## config.mk

```make
export PLATFORM = asap7
export DESIGN_NAME = cpu_sequencer
export DESIGN_NICKNAME = d
export VERILOG_FILES = /design/src/rtl/cpu_pkg.sv /design/src/rtl/sat_counter.sv /design/src/rtl/cpu_sequencer.sv
export SDC_FILE = /design/constraint.sdc
export NUM_CORES = 1
export LEC_CHECK = 0
export ABC_CLOCK_PERIOD_IN_PS = 430
export CAP_MARGIN = 20
export CORE_UTILIZATION = 55
export CORNER = WC
export CTS_CLUSTER_DIAMETER = 25
export CTS_CLUSTER_SIZE = 20
export DETAILED_ROUTE_END_ITERATION = 12
export DONT_BUFFER_PORTS = 1
export PLACE_DENSITY = 0.76
export SKIP_LAST_GASP = 1
export SLEW_MARGIN = 20
export SYNTH_ARGS = -nofsm -noshare
export SYNTH_HDL_FRONTEND = slang
export SYNTH_SLANG_ARGS = --single-unit
```

## constraint.sdc

```tcl
# times in ps, capacitances in fF
create_clock -name i_clk -period 430 [get_ports i_clk]
set_input_delay 64.5 -clock i_clk [delete_from_list [all_inputs] [get_ports i_clk]]
set_output_delay 64.5 -clock i_clk [all_outputs]
set_load 1 [all_outputs]
```

## src/rtl/cpu_pkg.sv

```systemverilog
// cpu_pkg: definitions shared by the accumulator CPU blocks.
//   - sequencer state encoding (IDLE/FETCH/EXEC/HALTED)
//   - sequencer mode encoding (STEP/RUN)
//   - opcode constants shared with the instruction decoder
//   - default widths for the program counter and retired-instruction counter
package cpu_pkg;

  localparam int PCBTS_DEF  = 11;
  localparam int CNTBTS_DEF = 16;

  // Sequencer states, kept as plain constants for legacy tools.
  localparam logic [1:0] ST_IDLE   = 2'b00;
  localparam logic [1:0] ST_FETCH  = 2'b01;
  localparam logic [1:0] ST_EXEC   = 2'b10;
  localparam logic [1:0] ST_HALTED = 2'b11;

  localparam logic MODE_STEP = 1'b0;
  localparam logic MODE_RUN  = 1'b1;

  // Opcode field of the instruction word, decoded downstream.
  typedef enum logic [3:0] {
    OP_HLT  = 4'h0,
    OP_LDA  = 4'h1,
    OP_STA  = 4'h2,
    OP_ADD  = 4'h3,
    OP_SUB  = 4'h4,
    OP_JMP  = 4'h5,
    OP_JZ   = 4'h6,
    OP_LDI  = 4'h7,
    OP_ADDI = 4'h8,
    OP_SUBI = 4'h9
  } opcode_e;

  // True for the opcode that stops the sequencer.
  function automatic logic is_halt_op(input logic [3:0] op);
    return (op == OP_HLT);
  endfunction

endpackage

```

## src/rtl/sat_counter.sv

```systemverilog
// sat_counter: W-bit up counter that sticks at all-ones.
// Ports:
//   i_clk   - rising-edge clock
//   i_reset - asynchronous active-high reset (count -> 0)
//   i_clr   - synchronous clear, wins over i_en
//   i_en    - count enable, one increment per cycle
//   o_cnt   - registered count value
module sat_counter #(
  parameter int W = 16
) (
  input  logic         i_clk,
  input  logic         i_reset,
  input  logic         i_clr,
  input  logic         i_en,
  output logic [W-1:0] o_cnt
);

  logic [W-1:0] r_cnt;
  logic         w_at_max;

  assign w_at_max = &r_cnt;

  // Count register: clear wins, otherwise increment until all-ones.
  always_ff @(posedge i_clk or posedge i_reset) begin
    if (i_reset) begin
      r_cnt <= {W{1'b0}};
    end else if (i_clr) begin
      r_cnt <= {W{1'b0}};
    end else if (i_en && !w_at_max) begin
      r_cnt <= r_cnt + W'(1);
    end else begin
      r_cnt <= r_cnt;
    end
  end

  assign o_cnt = r_cnt;

endmodule

```

## src/rtl/cpu_sequencer.sv

```systemverilog
// cpu_sequencer: fetch/execute sequencer for the accumulator CPU.
// Owns the program counter and steps each instruction through FETCH
// (ROM read) and EXEC (decoder outputs applied). Free-running (RUN) or
// single-step (STEP) mode; HALT parks the machine until i_clear/i_reset.
// Ports:
//   i_clk, i_reset      - clock, asynchronous active-high reset
//   i_run, i_step       - start pulses, honoured only in IDLE (run wins)
//   i_clear             - synchronous return to IDLE, PC/counter zeroed
//   i_h_flg, i_w_pc     - decoder halt flag / PC write, used only in EXEC
//   o_pc                - registered ROM address
//   o_fetch, o_exec_en  - FETCH / EXEC phase strobes
//   o_busy, o_halted    - activity / halted status
//   o_inst_cnt          - retired (non-HALT) instruction count, saturating
module cpu_sequencer
  import cpu_pkg::*;
#(
  parameter int PCBTS  = PCBTS_DEF,
  parameter int CNTBTS = CNTBTS_DEF
) (
  input  logic              i_clk,
  input  logic              i_reset,
  input  logic              i_run,
  input  logic              i_step,
  input  logic              i_clear,
  input  logic              i_h_flg,
  input  logic              i_w_pc,
  output logic [PCBTS-1:0]  o_pc,
  output logic              o_fetch,
  output logic              o_exec_en,
  output logic              o_busy,
  output logic              o_halted,
  output logic [CNTBTS-1:0] o_inst_cnt
);

  logic [1:0]       r_state;
  logic             r_mode;
  logic [PCBTS-1:0] r_pc;

  logic [1:0]       w_state_nxt;
  logic             w_mode_nxt;
  logic [PCBTS-1:0] w_pc_nxt;
  logic             w_retire;

  // Next-state, mode and PC decode; i_clear overrides everything.
  always_comb begin
    w_state_nxt = r_state;
    w_mode_nxt  = r_mode;
    w_pc_nxt    = r_pc;
    w_retire    = 1'b0;
    if (i_clear) begin
      w_state_nxt = ST_IDLE;
      w_mode_nxt  = MODE_STEP;
      w_pc_nxt    = {PCBTS{1'b0}};
    end else begin
      case (r_state)
        ST_IDLE: begin
          if (i_run) begin
            w_mode_nxt  = MODE_RUN;
            w_state_nxt = ST_FETCH;
          end else if (i_step) begin
            w_mode_nxt  = MODE_STEP;
            w_state_nxt = ST_FETCH;
          end else begin
            w_state_nxt = ST_IDLE;
          end
        end
        ST_FETCH: begin
          w_state_nxt = ST_EXEC;
        end
        ST_EXEC: begin
          if (i_h_flg) begin
            // HALT does not retire: PC and counter stay put.
            w_state_nxt = ST_HALTED;
          end else begin
            w_retire = 1'b1;
            if (i_w_pc) begin
              w_pc_nxt = r_pc + PCBTS'(1);  // wraps modulo 2^PCBTS
            end else begin
              w_pc_nxt = r_pc;
            end
            if (r_mode == MODE_RUN) begin
              w_state_nxt = ST_FETCH;
            end else begin
              w_state_nxt = ST_IDLE;
            end
          end
        end
        ST_HALTED: begin
          w_state_nxt = ST_HALTED;
        end
        default: begin
          w_state_nxt = ST_IDLE;
        end
      endcase
    end
  end

  // State, mode and program counter registers.
  always_ff @(posedge i_clk or posedge i_reset) begin
    if (i_reset) begin
      r_state <= ST_IDLE;
      r_mode  <= MODE_STEP;
      r_pc    <= {PCBTS{1'b0}};
    end else begin
      r_state <= w_state_nxt;
      r_mode  <= w_mode_nxt;
      r_pc    <= w_pc_nxt;
    end
  end

  sat_counter #(
    .W (CNTBTS)
  ) u_inst_cnt (
    .i_clk   (i_clk),
    .i_reset (i_reset),
    .i_clr   (i_clear),
    .i_en    (w_retire),
    .o_cnt   (o_inst_cnt)
  );

  // Strobes decode straight from the state register, never from inputs.
  assign o_pc      = r_pc;
  assign o_fetch   = (r_state == ST_FETCH);
  assign o_exec_en = (r_state == ST_EXEC);
  assign o_busy    = (r_state == ST_FETCH) || (r_state == ST_EXEC);
  assign o_halted  = (r_state == ST_HALTED);

endmodule

```

Yosys cells after proc, flatten, opt, wreduce, memory -nomap -nowiden
Cells that the tools add are included.

Register bits: 30. Bits in latches: 0. RAM bits: 0. ROM bits: 0. Input bits: 7. Output and inout port bits: 31. Logic and storage cells: 41. Memories: 0.

Add/sub/neg operators: 2. Multiply operators: 0. Div/mod/pow operators: 0. $lt $le $gt $ge: 0. Equal/unequal tests: 4. Shift-type cells: 0. Multiplexer cells: 19. Bitwise logic cells: 0. Reductions and logical operators: 12.

Operators with widths (number): 2-to-1 mux 11 bit (4); 2-to-1 mux 16 bit (2); adder 16 x 1 -> 16 bit, second input constant (1); AND reduction 16 bit (1); adder 11 x 1 -> 11 bit, second input constant (1); 2-to-1 mux 1 bit (10); case mux 2 bit (4 select lines) (1); nonzero test 2 bit (4); == test 2 bit, second input constant (2); 2-to-1 mux 2 bit (2); AND reduction 3 bit (1); nonzero test 3 bit (1); == test 2 x 1 -> 1 bit, second input constant (1); logical NOT 2 bit (1); inequality test 2 bit, second input constant (1); AND reduction 2 bit (1); logical AND 1 bit (1); logical NOT 1 bit (1); logical OR 1 bit (1).

Depth between registers and ports, before layout
Gate-level depths: netlist (run 1).

Word-level depth: 6. Gate-level depth with buffers: 7. Mapped depth without buffers: 5.

Modules after synthesis
A second synthesis (run 1) with hierarchy kept.

Cell total of the unflattened synthesis: 191. Area total of the unflattened synthesis: 25.646 um^2.

By module, submodules not included: cpu_sequencer (times used 1, cells each 98, area an instance 12.918 um^2, sequential area each 5.307 um^2); sat_counter (times used 1, cells each 93, area an instance 12.728 um^2, sequential area each 6.065 um^2).

Worst setup path after synthesis (run 1)
No wires, ideal clock.

Path kind: reg-to-reg. Start point: register u_inst_cnt.r_cnt[1] (netlist: u_inst_cnt.o_cnt[1]). End point: register u_inst_cnt.r_cnt[6] (netlist: u_inst_cnt.o_cnt[6]). Library setup time: 33.0 ps. Arrival time: 402.5 ps. Data required time: 397.0 ps. Slack: -5.4 ps. Stages on the path, launching flop included: 7. Path buffers: 1. Clock period less this slack: 435.4 ps. Cell sequence: DFFASRHQNx1 -> OR4x2 -> OR5x1 -> AO21x1 -> OAI21x1 -> OA211x2 -> BUFx3.

Cells in the longest elaborated chain, start to end: 4. Elaborated cells on any way between the ends: 7. Those cells by class: add/sub: 1; mux: 2; reduce/logical: 4.

Ends and longest elaborated chain: start, declared (RTL line sat_counter.sv:18) `logic [W-1:0] r_cnt;`; start signal, assigned (RTL line sat_counter.sv:26) `r_cnt <= {W{1'b0}};`; start signal, assigned (RTL line sat_counter.sv:28) `r_cnt <= {W{1'b0}};`; start signal, assigned (RTL line sat_counter.sv:30) `r_cnt <= r_cnt + W'(1);`; branches (longest 4 deep; another with adder 16 x 1 -> 16 bit).

Several ways; the timed one is not identified. The select of a mux whose other input is x is not followed. A chain may end at the register's enable or synchronous reset.

Final worst setup path (run 1)
Start point: register u_inst_cnt.r_cnt[2] (netlist: u_inst_cnt.o_cnt[2]). End point: register u_inst_cnt.r_cnt[15] (netlist: u_inst_cnt.o_cnt[15]).

Same word-level chain as after synthesis.

==> metrics.txt, run 1 <==
1st-iter DRT viols 10; die area 75.5 sq um; Initial Util 57.2%; placeable core area 43.0 sq um; Filler cells 219; Final Util 68.8%; Final #Nets 242; total power 0.0969 mW; M4 WL 64 um; Largest delay share family, worst path simple AND/OR/NAND/NOR gates; post-synthesis register bit count 30; first-pass GRT wire length 757 um; post-synthesis xor/xnor area fraction 7.46%; top post-synthesis cells by area DFFASRHQNx1 (46%), OAI21x1 (6.6%), INVx1 (5.9%), AND2x2 (5.7%), OR4x1 (5.0%); diode count 0; clk sinks 30; Slew HR 37.5%; crit end category flop; Placement Cell Area 28.3 sq um; CTS tree built; Max clock buf depth 2; crit-path cells OR4x2 -> OR4x1 -> OR2x2 -> OR4x1 -> AOI21x1; Synth warnings 1; vias in the first global route 1676; largest net degree at the start of global routing 31; Vert. Die Dim 8.69 um; drt drc 0; Die W 8.69 um; share of the synthesized area in the top cell type 46.2%; Pre-antenna DRT Iters 3; clock root buffer BUFx2; commonest non-fill, non-tap cell in the layout BUFx2; Hold WC Path Type input port to async pin; grt ovf 0; DR WL M3 232 um; status finished clean; final wirelength 461 um; synthesis-to-layout area growth 20.3%; DP HPWL 352 um; Rows 24; worst stage delay on the critical path 106 ps; Synth cell types 24; commonest non-fill, non-tap cells in the layout BUFx2 (39), INVx1 (32), DFFASRHQNx1 (30), TIEHIx1 (30), AND2x2 (16); min Tclk post-route 427 ps; Clk pin slew, worst setup/hold paths 45 ps; cell area after layout 29.6 sq um; syn_area_per_cell 0.139 sq um; Compound-Gate Fraction of Synth Area 13.6%; CP Buf/Inv Count 0; M4 Use GR 4.32%; Pwr Density 3270 nW/um^2; # IOs 38; Most common cell on crit path OR4x1; crit path DAT 472 ps; Final Cycle Share 99.4%; maximum vdd drop 0.935 mV; CTS H-Tree Depth 2; Final Non-Filler Cells 283; Routed WL per cell 1.63 um; Worst Clk Skew 7.91 ps; max-cap viol count 0; M3 Track Usage GR 16.0%; leakage 329 nW; Fin Setup TNS 0 ps; FF-to-FF Start u_inst_cnt.o_cnt[2]; CP required 475 ps; placed insts 269; Port-buffer cells 0; Max Clk Rate 2340 MHz; Syn Std Cell Area 24.6 sq um; cell accounting for the most synthesized area DFFASRHQNx1; Adder-Cell Fraction of Synth Area 0%; measured slew at the worst slew-check pin 200 ps; R2R depth 5; ANT nets after route 0; worst skew pair latency 75 ps; Setup Crit Path Kind flop to flop; busiest grt layer M3; R2R Setup Slk 3 ps; CTS buffer count 5; simple logic cell fraction of the synthesized area 22.1%; layout cell share with drive strength beyond 1 34.5%; Routed M2 length 147 um; Post-Synthesis Cells 177; critical path launch point type flop; all-layer global routing usage 7.89%; Max FO, Critical Path 6; slowest CP cell DFFASRHQNx1; final count of negative-setup-slack endpoints 0; M2 usage 15.8%; RR Endpoint u_inst_cnt.o_cnt[15]; Hold Vio Cnt, Final 0; main combinational cell family by area after synthesis simple AND/OR/NAND/NOR gates; register area share after synthesis 46.2%; Post-CTS Resized 0; via count 1750; Vias per Instance 6.18; RD Place Congestion 0.506; Final Slew Violations 0
[logic make-up after synthesis]
| logic type | count (synthesis) |
|---|---|
| AOI/OAI and AO/OA | 30 |
| xor gates and xnor gates | 11 |
| buffers and inverters | 47 |
| DFF | 30 |
| other | 1 |
| and+or+nand+nor | 58 |
[worst max path at each step]
stage                                 to  slack (ps)                 from  cells past startpoint
finish              u_inst_cnt.o_cnt[15]           3  u_inst_cnt.o_cnt[2]                      5
global route        u_inst_cnt.o_cnt[15]          -7  u_inst_cnt.o_cnt[2]                      5
CTS                 u_inst_cnt.o_cnt[15]           2  u_inst_cnt.o_cnt[1]                      5
detailed placement  u_inst_cnt.o_cnt[14]          11  u_inst_cnt.o_cnt[1]                      5
global placement    u_inst_cnt.o_cnt[14]          18  u_inst_cnt.o_cnt[1]                      5
floorplan            u_inst_cnt.o_cnt[6]          -4  u_inst_cnt.o_cnt[1]                      6
[worst reg2reg max path: cells and delay by family, from the launching register on]
| kind | cells | stage delay (ps) |
|---|---|---|
| AOI/OAI and AO/OA | 1 | 19 |
| and+or+nand+nor | 4 | 272 |
| DFF | 1 | 106 |
[through the flow]
stage	hold WS (ps)	setup slack, ps
after floorplan	53.4	-4.39
after global placement	54.2	17.8
after detailed placement	54.5	11.4
after CTS	0.0981	2.28
after global routing	0.788	-7.03
final	4.20	2.71
[cell type report]
| type | instances | area [sq um] | area share [%] |
|---|---|---|---|
| clock buffer | 7 | 0.773 | 2.61 |
| inverter | 34 | 1.52 | 5.12 |
| multi-input combinational | 99 | 10.6 | 35.9 |
| sequential | 30 | 11.4 | 38.4 |
| tap | 48 | 1.40 | 4.72 |
| tie | 30 | 1.31 | 4.43 |
| timing repair buffer | 35 | 2.62 | 8.86 |
[registers in the layout, indices dropped and copies added (netlist names)]
| signal | cells |
|---|---|
| o_pc | 11 |
| r_mode | 1 |
| r_state | 2 |
| u_inst_cnt.o_cnt | 16 |
[cell usage after synthesis, drive strengths merged]
| cell type | number |
|---|---|
| AND2 | 16 |
| AND3 | 7 |
| AO21 | 5 |
| AOI21 | 3 |
| BUF | 13 |
| DFFASRHQN | 30 |
| INV | 34 |
| NAND2 | 2 |
| NOR2 | 2 |
| NOR3 | 1 |
| OA21 | 1 |
| OA211 | 7 |
| OAI21 | 14 |
| OR2 | 5 |
| OR3 | 9 |
| OR4 | 13 |
| OR5 | 3 |
| TIEHI | 1 |
| XNOR2 | 11 |
[routing by layer]
metal	up-vias	share of wire, %
M2	938	32
M5	0	3.5
M4	30	14
M3	135	50
M6	0	0
M1	647	-
M7	-	0
[what timing repair did]
item,CTS,global route
hold endpoints to repair,3,2
setup endpoints to repair,0,2
setup buffers,0,3
hold buffers,2,2
[where the power goes]
part | total, mW | switching [mW] | internal [mW] | leakage [nW]
Sequential | 0.0375 | 0.000568 | 0.0369 | 54.7
Clock | 0.0457 | 0.0212 | 0.0245 | 13.2
Combinational | 0.0137 | 0.00826 | 0.00519 | 261
Power figures use the tool's default switching activity.
==> run 2: changes to the inputs <==
--- a/config.mk
+++ b/config.mk
@@ -13,9 +13,11 @@
 export CTS_CLUSTER_SIZE = 20
 export DETAILED_ROUTE_END_ITERATION = 12
 export DONT_BUFFER_PORTS = 1
-export PLACE_DENSITY = 0.76
+export PLACE_DENSITY = 0.86
 export SKIP_LAST_GASP = 1
 export SLEW_MARGIN = 20
 export SYNTH_ARGS = -nofsm -noshare
 export SYNTH_HDL_FRONTEND = slang
+export SYNTH_HIERARCHICAL = 1
+export SYNTH_MINIMUM_KEEP_SIZE = 0
 export SYNTH_SLANG_ARGS = --single-unit
==> metrics.txt, run 2 <==
Pre-antenna DRT Iters 4 (+1); Filler cells 247 (+13%); 1st-iter DRT viols 18 (+8); Slew HR 34.3% (-3.2 points); CP Buf/Inv Count 3 (+3); placed insts 274 (+1.9%); via count 1842 (+5.3%); Compound-Gate Fraction of Synth Area 15.2% (+1.7 points); Synth Flop Type DFFASRHQNx1; DP HPWL 357 um (+1.4%); M2 usage 16.1% (+0.26 points); pre-CTS WS 5.96 ps (-5.40 ps); simple logic cell fraction of the synthesized area 25.4% (+3.3 points); busiest grt layer M2; layout cell share with drive strength beyond 1 29.0% (-5.5 points); max reg flops 16 (unchanged); cell accounting for the most synthesized area DFFASRHQNx1; worst skew pair latency 73 ps (about the same); Synth cell types 32 (+33%); # IOs 38 (unchanged); Rows 24 (unchanged); Max FO, Critical Path 4 (-2); CTS tree built; register area share after synthesis 44.3% (-1.8 points); Final Non-Filler Cells 286 (+1.1%); register area 11.4 sq um (unchanged); Routed WL per cell 1.65 um (+1.1%); Pwr Density 2780 nW/um^2 (-15%); Max Clk Rate 2350 MHz (+0.38%); Die W 8.83 um (+1.6%); Final Slew Violations 0 (unchanged); final wirelength 471 um (+2.2%); commonest non-fill, non-tap cells in the layout INVx1 (35), DFFASRHQNx1 (30), TIEHIx1 (30); all-layer global routing usage 7.59% (-0.30 points); Vias per Instance 6.44 (+4.2%); largest net degree at the start of global routing 17 (-45%); max-cap viol count 0 (unchanged); M3 Track Usage GR 14.5% (-1.5 points); Most common cell on crit path INVx2; synthesis-to-layout area growth 14.8%; CTS buffer count 5 (unchanged); Port-buffer cells 0 (unchanged); Setup Crit Path Kind flop to flop; RD Place Congestion 0.518 (+2.3%); Routed M2 length 164 um (+12%); min Tclk post-route 426 ps (-1.60 ps); post-synthesis register bit count 30 (unchanged); grt ovf 0 (unchanged); crit end category flop; M4 Use GR 3.46% (-0.86 points); Vert. Die Dim 8.83 um (+1.6%); CTS H-Tree Depth 2 (unchanged); Initial Util 58.6% (+1.4 points); ANT nets after route 0 (unchanged); post-synthesis xor/xnor area fraction 3.81% (-3.7 points); measured slew at the worst slew-check pin 210 ps (+10.4 ps); critical path launch point type flop; Synth warnings 33 (+32); crit-path cells INVx2 -> OR4x1 -> INVx2 -> INVx2 -> OR3x2 -> OR4x1 -> OAI21x1 -> OA211x2; clock root buffer BUFx2; diode count 0 (unchanged); worst stage delay on the critical path 100 ps (-6 ps); final count of negative-setup-slack endpoints 0 (unchanged); syn_area_per_cell 0.134 sq um (-3.5%); area of the multi-input gates 11.4 sq um (+7.3%); vias in the first global route 1632 (-2.6%); maximum vdd drop 0.882 mV (-5.7%); Hold WC Path Type input port to async pin; Syn Std Cell Area 25.6 sq um (+4.1%); Largest delay share family, worst path simple AND/OR/NAND/NOR gates; RSZ-0062 raised after global routing yes; status finished clean; FFs w/ async S/R, synth 100% (unchanged); placeable core area 43.7 sq um (+1.6%); M4 WL 52 um (-19%); first-pass GRT wire length 748 um (-1.2%); Worst Clk Skew 6.63 ps (-1.28 ps); most numerous cell in the Yosys netlist INVx1; Adder-Cell Fraction of Synth Area 0% (unchanged); leakage 300 nW (-8.8%); slowest CP cell DFFASRHQNx1; die area 77.9 sq um (+3.2%); Max clock buf depth 2 (unchanged); crit path DAT 473 ps (about the same); top post-synthesis cells by area DFFASRHQNx1 (44%), INVx1 (6.3%), OR4x1 (6.0%), AND3x1 (4.1%), AND2x2 (3.4%); DR WL M3 224 um (-3.4%); final worst slack 4.31 ps (+1.60 ps); clk sinks 30 (unchanged); Hold Vio Cnt, Final 0 (unchanged); Final Cycle Share 99.0% (-0.37 points); synth cell count leaders INVx1 (37), DFFASRHQNx1 (30), OR4x1 (15); CP required 477 ps (+2 ps); main combinational cell family by area after synthesis simple AND/OR/NAND/NOR gates; Clk pin slew, worst setup/hold paths 42 ps (-4 ps); Post-Synthesis Cells 191 (+7.9%); drt drc 0 (unchanged); share of the synthesized area in the top cell type 44.3% (-1.8 points); Final #Nets 245 (+1.2%); commonest non-fill, non-tap cell in the layout INVx1
[run 2: cell types whose count changed in the layout (fill, tap and decap cells not counted), moves of 3 or more]
cell     previous run  this run
BUFx2              39        29
OR4x1              12        15
AND5x1              0         3
AO21x1              4         9
XNOR2x1             5         1
NOR2x1              2         8
AND3x1              7        12
OAI21x1            14         6
INVx1              32        35
AND2x2             16        10
[run 2: path summary, 6_finish.rpt]
kind / from / to / slack [ps] / depth (start not counted)
hold reg to reg: u_inst_cnt/o_cnt[15] / u_inst_cnt/o_cnt[15] / 90 / 1
setup / recovery: r_state[0] / u_inst_cnt/o_cnt[11] / 4 / 8
min in group i_clk: i_clear / o_pc[5] / 6 / 2
hold / removal: i_reset / r_state[0] / 5 / 1
max in group asynchronous: i_reset / u_inst_cnt/o_cnt[12] / 373 / 1
setup reg to reg: r_state[0] / u_inst_cnt/o_cnt[11] / 4 / 8
[run 2: kinds of logic after synthesis]
logic type | count (synthesis)
simple gates | 70
flops | 30
other cells | 2
buf+inv | 50
compound gates | 33
xor+xnor | 6
[run 2: timing repair]
action                                 in CTS  in global routing
setup buffers                               1                  1
setup endpoints to repair                   1                  5
gates resized for setup                     0                  0
cloned                                      0                  0
endpoints found under the hold margin       3                  1
pin swaps                                   1                  1
hold buffers                                2                  1
[run 2: stage by stage]
step | util [%] | area, sq um | hold WS, ps | power (mW) | TNS (ps)
2_1_floorplan | - | 26.9 | 53.4 | 0.0488 | -251
3_3_place_gp | 65.3 | 28.6 | 54.9 | 0.0491 | 0
3_5_place_dp | 65.3 | 28.6 | 55.5 | 0.0492 | 0
4_1_cts | 67.0 | 29.3 | 2.52 | 0.0817 | 0
5_1_grt | 67.3 | 29.5 | 0.266 | 0.0850 | -10.4
6_report | 67.3 | 29.5 | 5.49 | 0.0818 | 0
[run 2: final cells by class]
cell class | instances | area share [%]
tap | 48 | 4.75
sequential | 30 | 38.6
multi-input combinational | 109 | 38.7
clock buffer | 7 | 1.73
timing repair buffer | 22 | 5.45
tie | 30 | 4.46
inverter | 40 | 6.29
[run 2: per-layer routing]
layer  share of wire, %  up-vias
M1                    -      693
M2                   35      996
M3                   48      123
M4                   11       30
M5                  6.4        0
M6                    0        0
M7                    0        -
[run 2: where the power goes]
part / internal (mW) / switching (mW) / leakage [nW] / total (mW)
sequential: 0.0367 / 0.000459 / 54.7 / 0.0372
clock: 0.0128 / 0.0201 / 6.60 / 0.0329
combinational: 0.00403 / 0.00743 / 239 / 0.0117
total: 0.0535 / 0.0280 / 300 / 0.0818
==> run 3: changes to the inputs <==
--- a/config.mk
+++ b/config.mk
@@ -5,15 +5,18 @@
 export SDC_FILE = /design/constraint.sdc
 export NUM_CORES = 1
 export LEC_CHECK = 0
-export ABC_CLOCK_PERIOD_IN_PS = 430
+export ABC_CLOCK_PERIOD_IN_PS = 520
 export CAP_MARGIN = 20
-export CORE_UTILIZATION = 55
+export CELL_PAD_IN_SITES_DETAIL_PLACEMENT = 1
+export CELL_PAD_IN_SITES_GLOBAL_PLACEMENT = 1
+export CORE_UTILIZATION = 53
 export CORNER = WC
 export CTS_CLUSTER_DIAMETER = 25
 export CTS_CLUSTER_SIZE = 20
 export DETAILED_ROUTE_END_ITERATION = 12
 export DONT_BUFFER_PORTS = 1
-export PLACE_DENSITY = 0.86
+export PLACE_DENSITY = 0.95
+export SETUP_SLACK_MARGIN = 15.0
 export SKIP_LAST_GASP = 1
 export SLEW_MARGIN = 20
 export SYNTH_ARGS = -nofsm -noshare
==> constraint.sdc (replaced) <==
# times in ps, capacitances in fF
create_clock -name i_clk -period 520 [get_ports i_clk]
set_input_delay 78 -clock i_clk [delete_from_list [all_inputs] [get_ports i_clk]]
set_output_delay 78 -clock i_clk [all_outputs]
set_load 1 [all_outputs]
==> metrics.txt, run 3 (synthesis results as in run 2) <==
Max clock buf depth 2 (unchanged); Slew HR 32.3% (-1.9 points); M3 Track Usage GR 16.7% (+2.2 points); commonest non-fill, non-tap cell in the layout INVx1; M2 usage 17.5% (+1.4 points); status finished clean; Setup Buffers After CTS 0 (-1); Routed WL per cell 1.91 um (+16%); cts-stage hold buffer count 1 (-1); crit end category flop; ANT nets after route 0 (unchanged); worst skew pair latency 75 ps (+2 ps); largest net degree at the start of global routing 17 (unchanged); first-pass GRT wire length 825 um (+10%); leakage 278 nW (-7.4%); DP HPWL 378 um (+5.9%); Setup Crit Path Kind flop to flop; Final #Nets 226 (-7.8%); CTS H-Tree Depth 2 (unchanged); max-cap viol count 0 (unchanged); diode count 0 (unchanged); Pre-antenna DRT Iters 2 (-2); synthesis-to-layout area growth 10.9%; final wirelength 517 um (+9.8%); Die W 8.96 um (+1.4%); clock root buffer BUFx2; RD Place Congestion 0.515 (-0.44%); # IOs 38 (unchanged); via count 1846 (+0.22%); Filler cells 351 (+42%); Post-CTS Resized 0 (unchanged); maximum vdd drop 0.848 mV (-3.8%); grt ovf 0 (unchanged); critical path launch point type flop; clk sinks 30 (unchanged); max reg flops 16 (unchanged); placeable core area 46.7 sq um (+6.7%); placed insts 261 (-4.7%); CP required 567 ps (+90 ps); CTS tree built; busiest grt layer M2; commonest non-fill, non-tap cells in the layout INVx1 (35), DFFASRHQNx1 (30), TIEHIx1 (30); Hold Vio Cnt, Final 0 (unchanged); Final Cycle Share 90.1% (-8.9 points); all-layer global routing usage 8.44% (+0.85 points); Clk pin slew, worst setup/hold paths 45 ps (+3 ps); Initial Util 55.0% (-3.7 points); Max FO, Critical Path 7 (+3); final count of negative-setup-slack endpoints 0 (unchanged); crit path DAT 516 ps (+43 ps); CTS buffer count 5 (unchanged); Max Clk Rate 2140 MHz (-9.1%); layout cell share with drive strength beyond 1 23.2% (-5.8 points); 1st-iter DRT viols 28 (+10); Final Slew Violations 0 (unchanged); Fin Setup TNS 0 ps (unchanged); min Tclk post-route 468 ps (+42.6 ps); drt drc 0 (unchanged); Port-buffer cells 0 (unchanged); Worst Clk Skew 6.84 ps (+0.207 ps); Hold WC Path Type input port to flop; M4 Use GR 3.83% (+0.37 points); Rows 25 (+4.2%); die area 80.2 sq um (+2.9%); measured slew at the worst slew-check pin 217 ps (+6.18 ps); vias in the first global route 1735 (+6.3%); Pwr Density 2750 nW/um^2 (-0.87%); Final Non-Filler Cells 270 (-5.6%); Vert. Die Dim 8.96 um (+1.4%); Vias per Instance 6.84 (+6.2%); RSZ-0062 raised after global routing no
==> run 3: changes by cell type in the layout (fill, tap and decap cells not counted), sizes merged <==
cell	previous run	this run
BUF	29	11
==> run 3: worst paths after layout <==
kind,from,to,slack (ps),cells after the start
worst max-delay path,r_state[0],u_inst_cnt/o_cnt[11],52,8
worst min-delay path,i_clear,o_pc[6],10,2
worst max register to register,r_state[0],u_inst_cnt/o_cnt[11],52,8
worst min register to register,u_inst_cnt/o_cnt[15],u_inst_cnt/o_cnt[15],92,1
max in group asynchronous,i_reset,u_inst_cnt/o_cnt[5],447,1
min in group asynchronous,i_reset,o_pc[5],14,1
==> run 3: power breakdown <==
part	total, mW	leakage (nW)	switching [mW]	internal [mW]
sequential	0.0308	54.7	0.000424	0.0303
combinational	0.00898	210	0.00590	0.00287
clock	0.0385	13.2	0.0181	0.0204
==> run 3: routing by layer <==
metal / wire (um) / share of wire [%]
M6: 0 / 0
M3: 249 / 48
M7: 0 / 0
M4: 56 / 11
M5: 28 / 5.4
M2: 182 / 35
==> run 3: metrics by stage <==
stage | area [sq um] | setup slack [ps] | hold slack [ps] | util [%] | total power, mW
floorplan | 26.9 | 23.0 | 66.9 | - | 0.0404
global placement | 27.5 | 70.3 | 68.0 | 59.0 | 0.0404
detailed placement | 27.5 | 59.6 | 68.6 | 59.0 | 0.0405
CTS | 28.4 | 52.3 | 7.83 | 60.9 | 0.0788
global route | 28.4 | 40.5 | 3.77 | 60.9 | 0.0810
finish | 28.4 | 51.7 | 9.51 | 60.9 | 0.0783
==> run 3: critical path, stage by stage (launching register included) <==
cell,delay (ps)
DFFASRHQNx1,101
INVx2,28
OR4x1,63
INVx2,21
INVx2,19
OR3x2,66
OR4x1,76
OAI21x1,23
OA211x2,42
==> run 3: layout make-up <==
cell class	count	area (sq um)	area share (%)
Timing Repair Buffer	3	0.219	0.769
Tie cell	30	1.31	4.62
Clock buffer	8	0.816	2.87
Tap cell	50	1.46	5.13
Inverter	40	1.85	6.51
Sequential cell	30	11.4	40.0
Multi-Input combinational cell	109	11.4	40.1
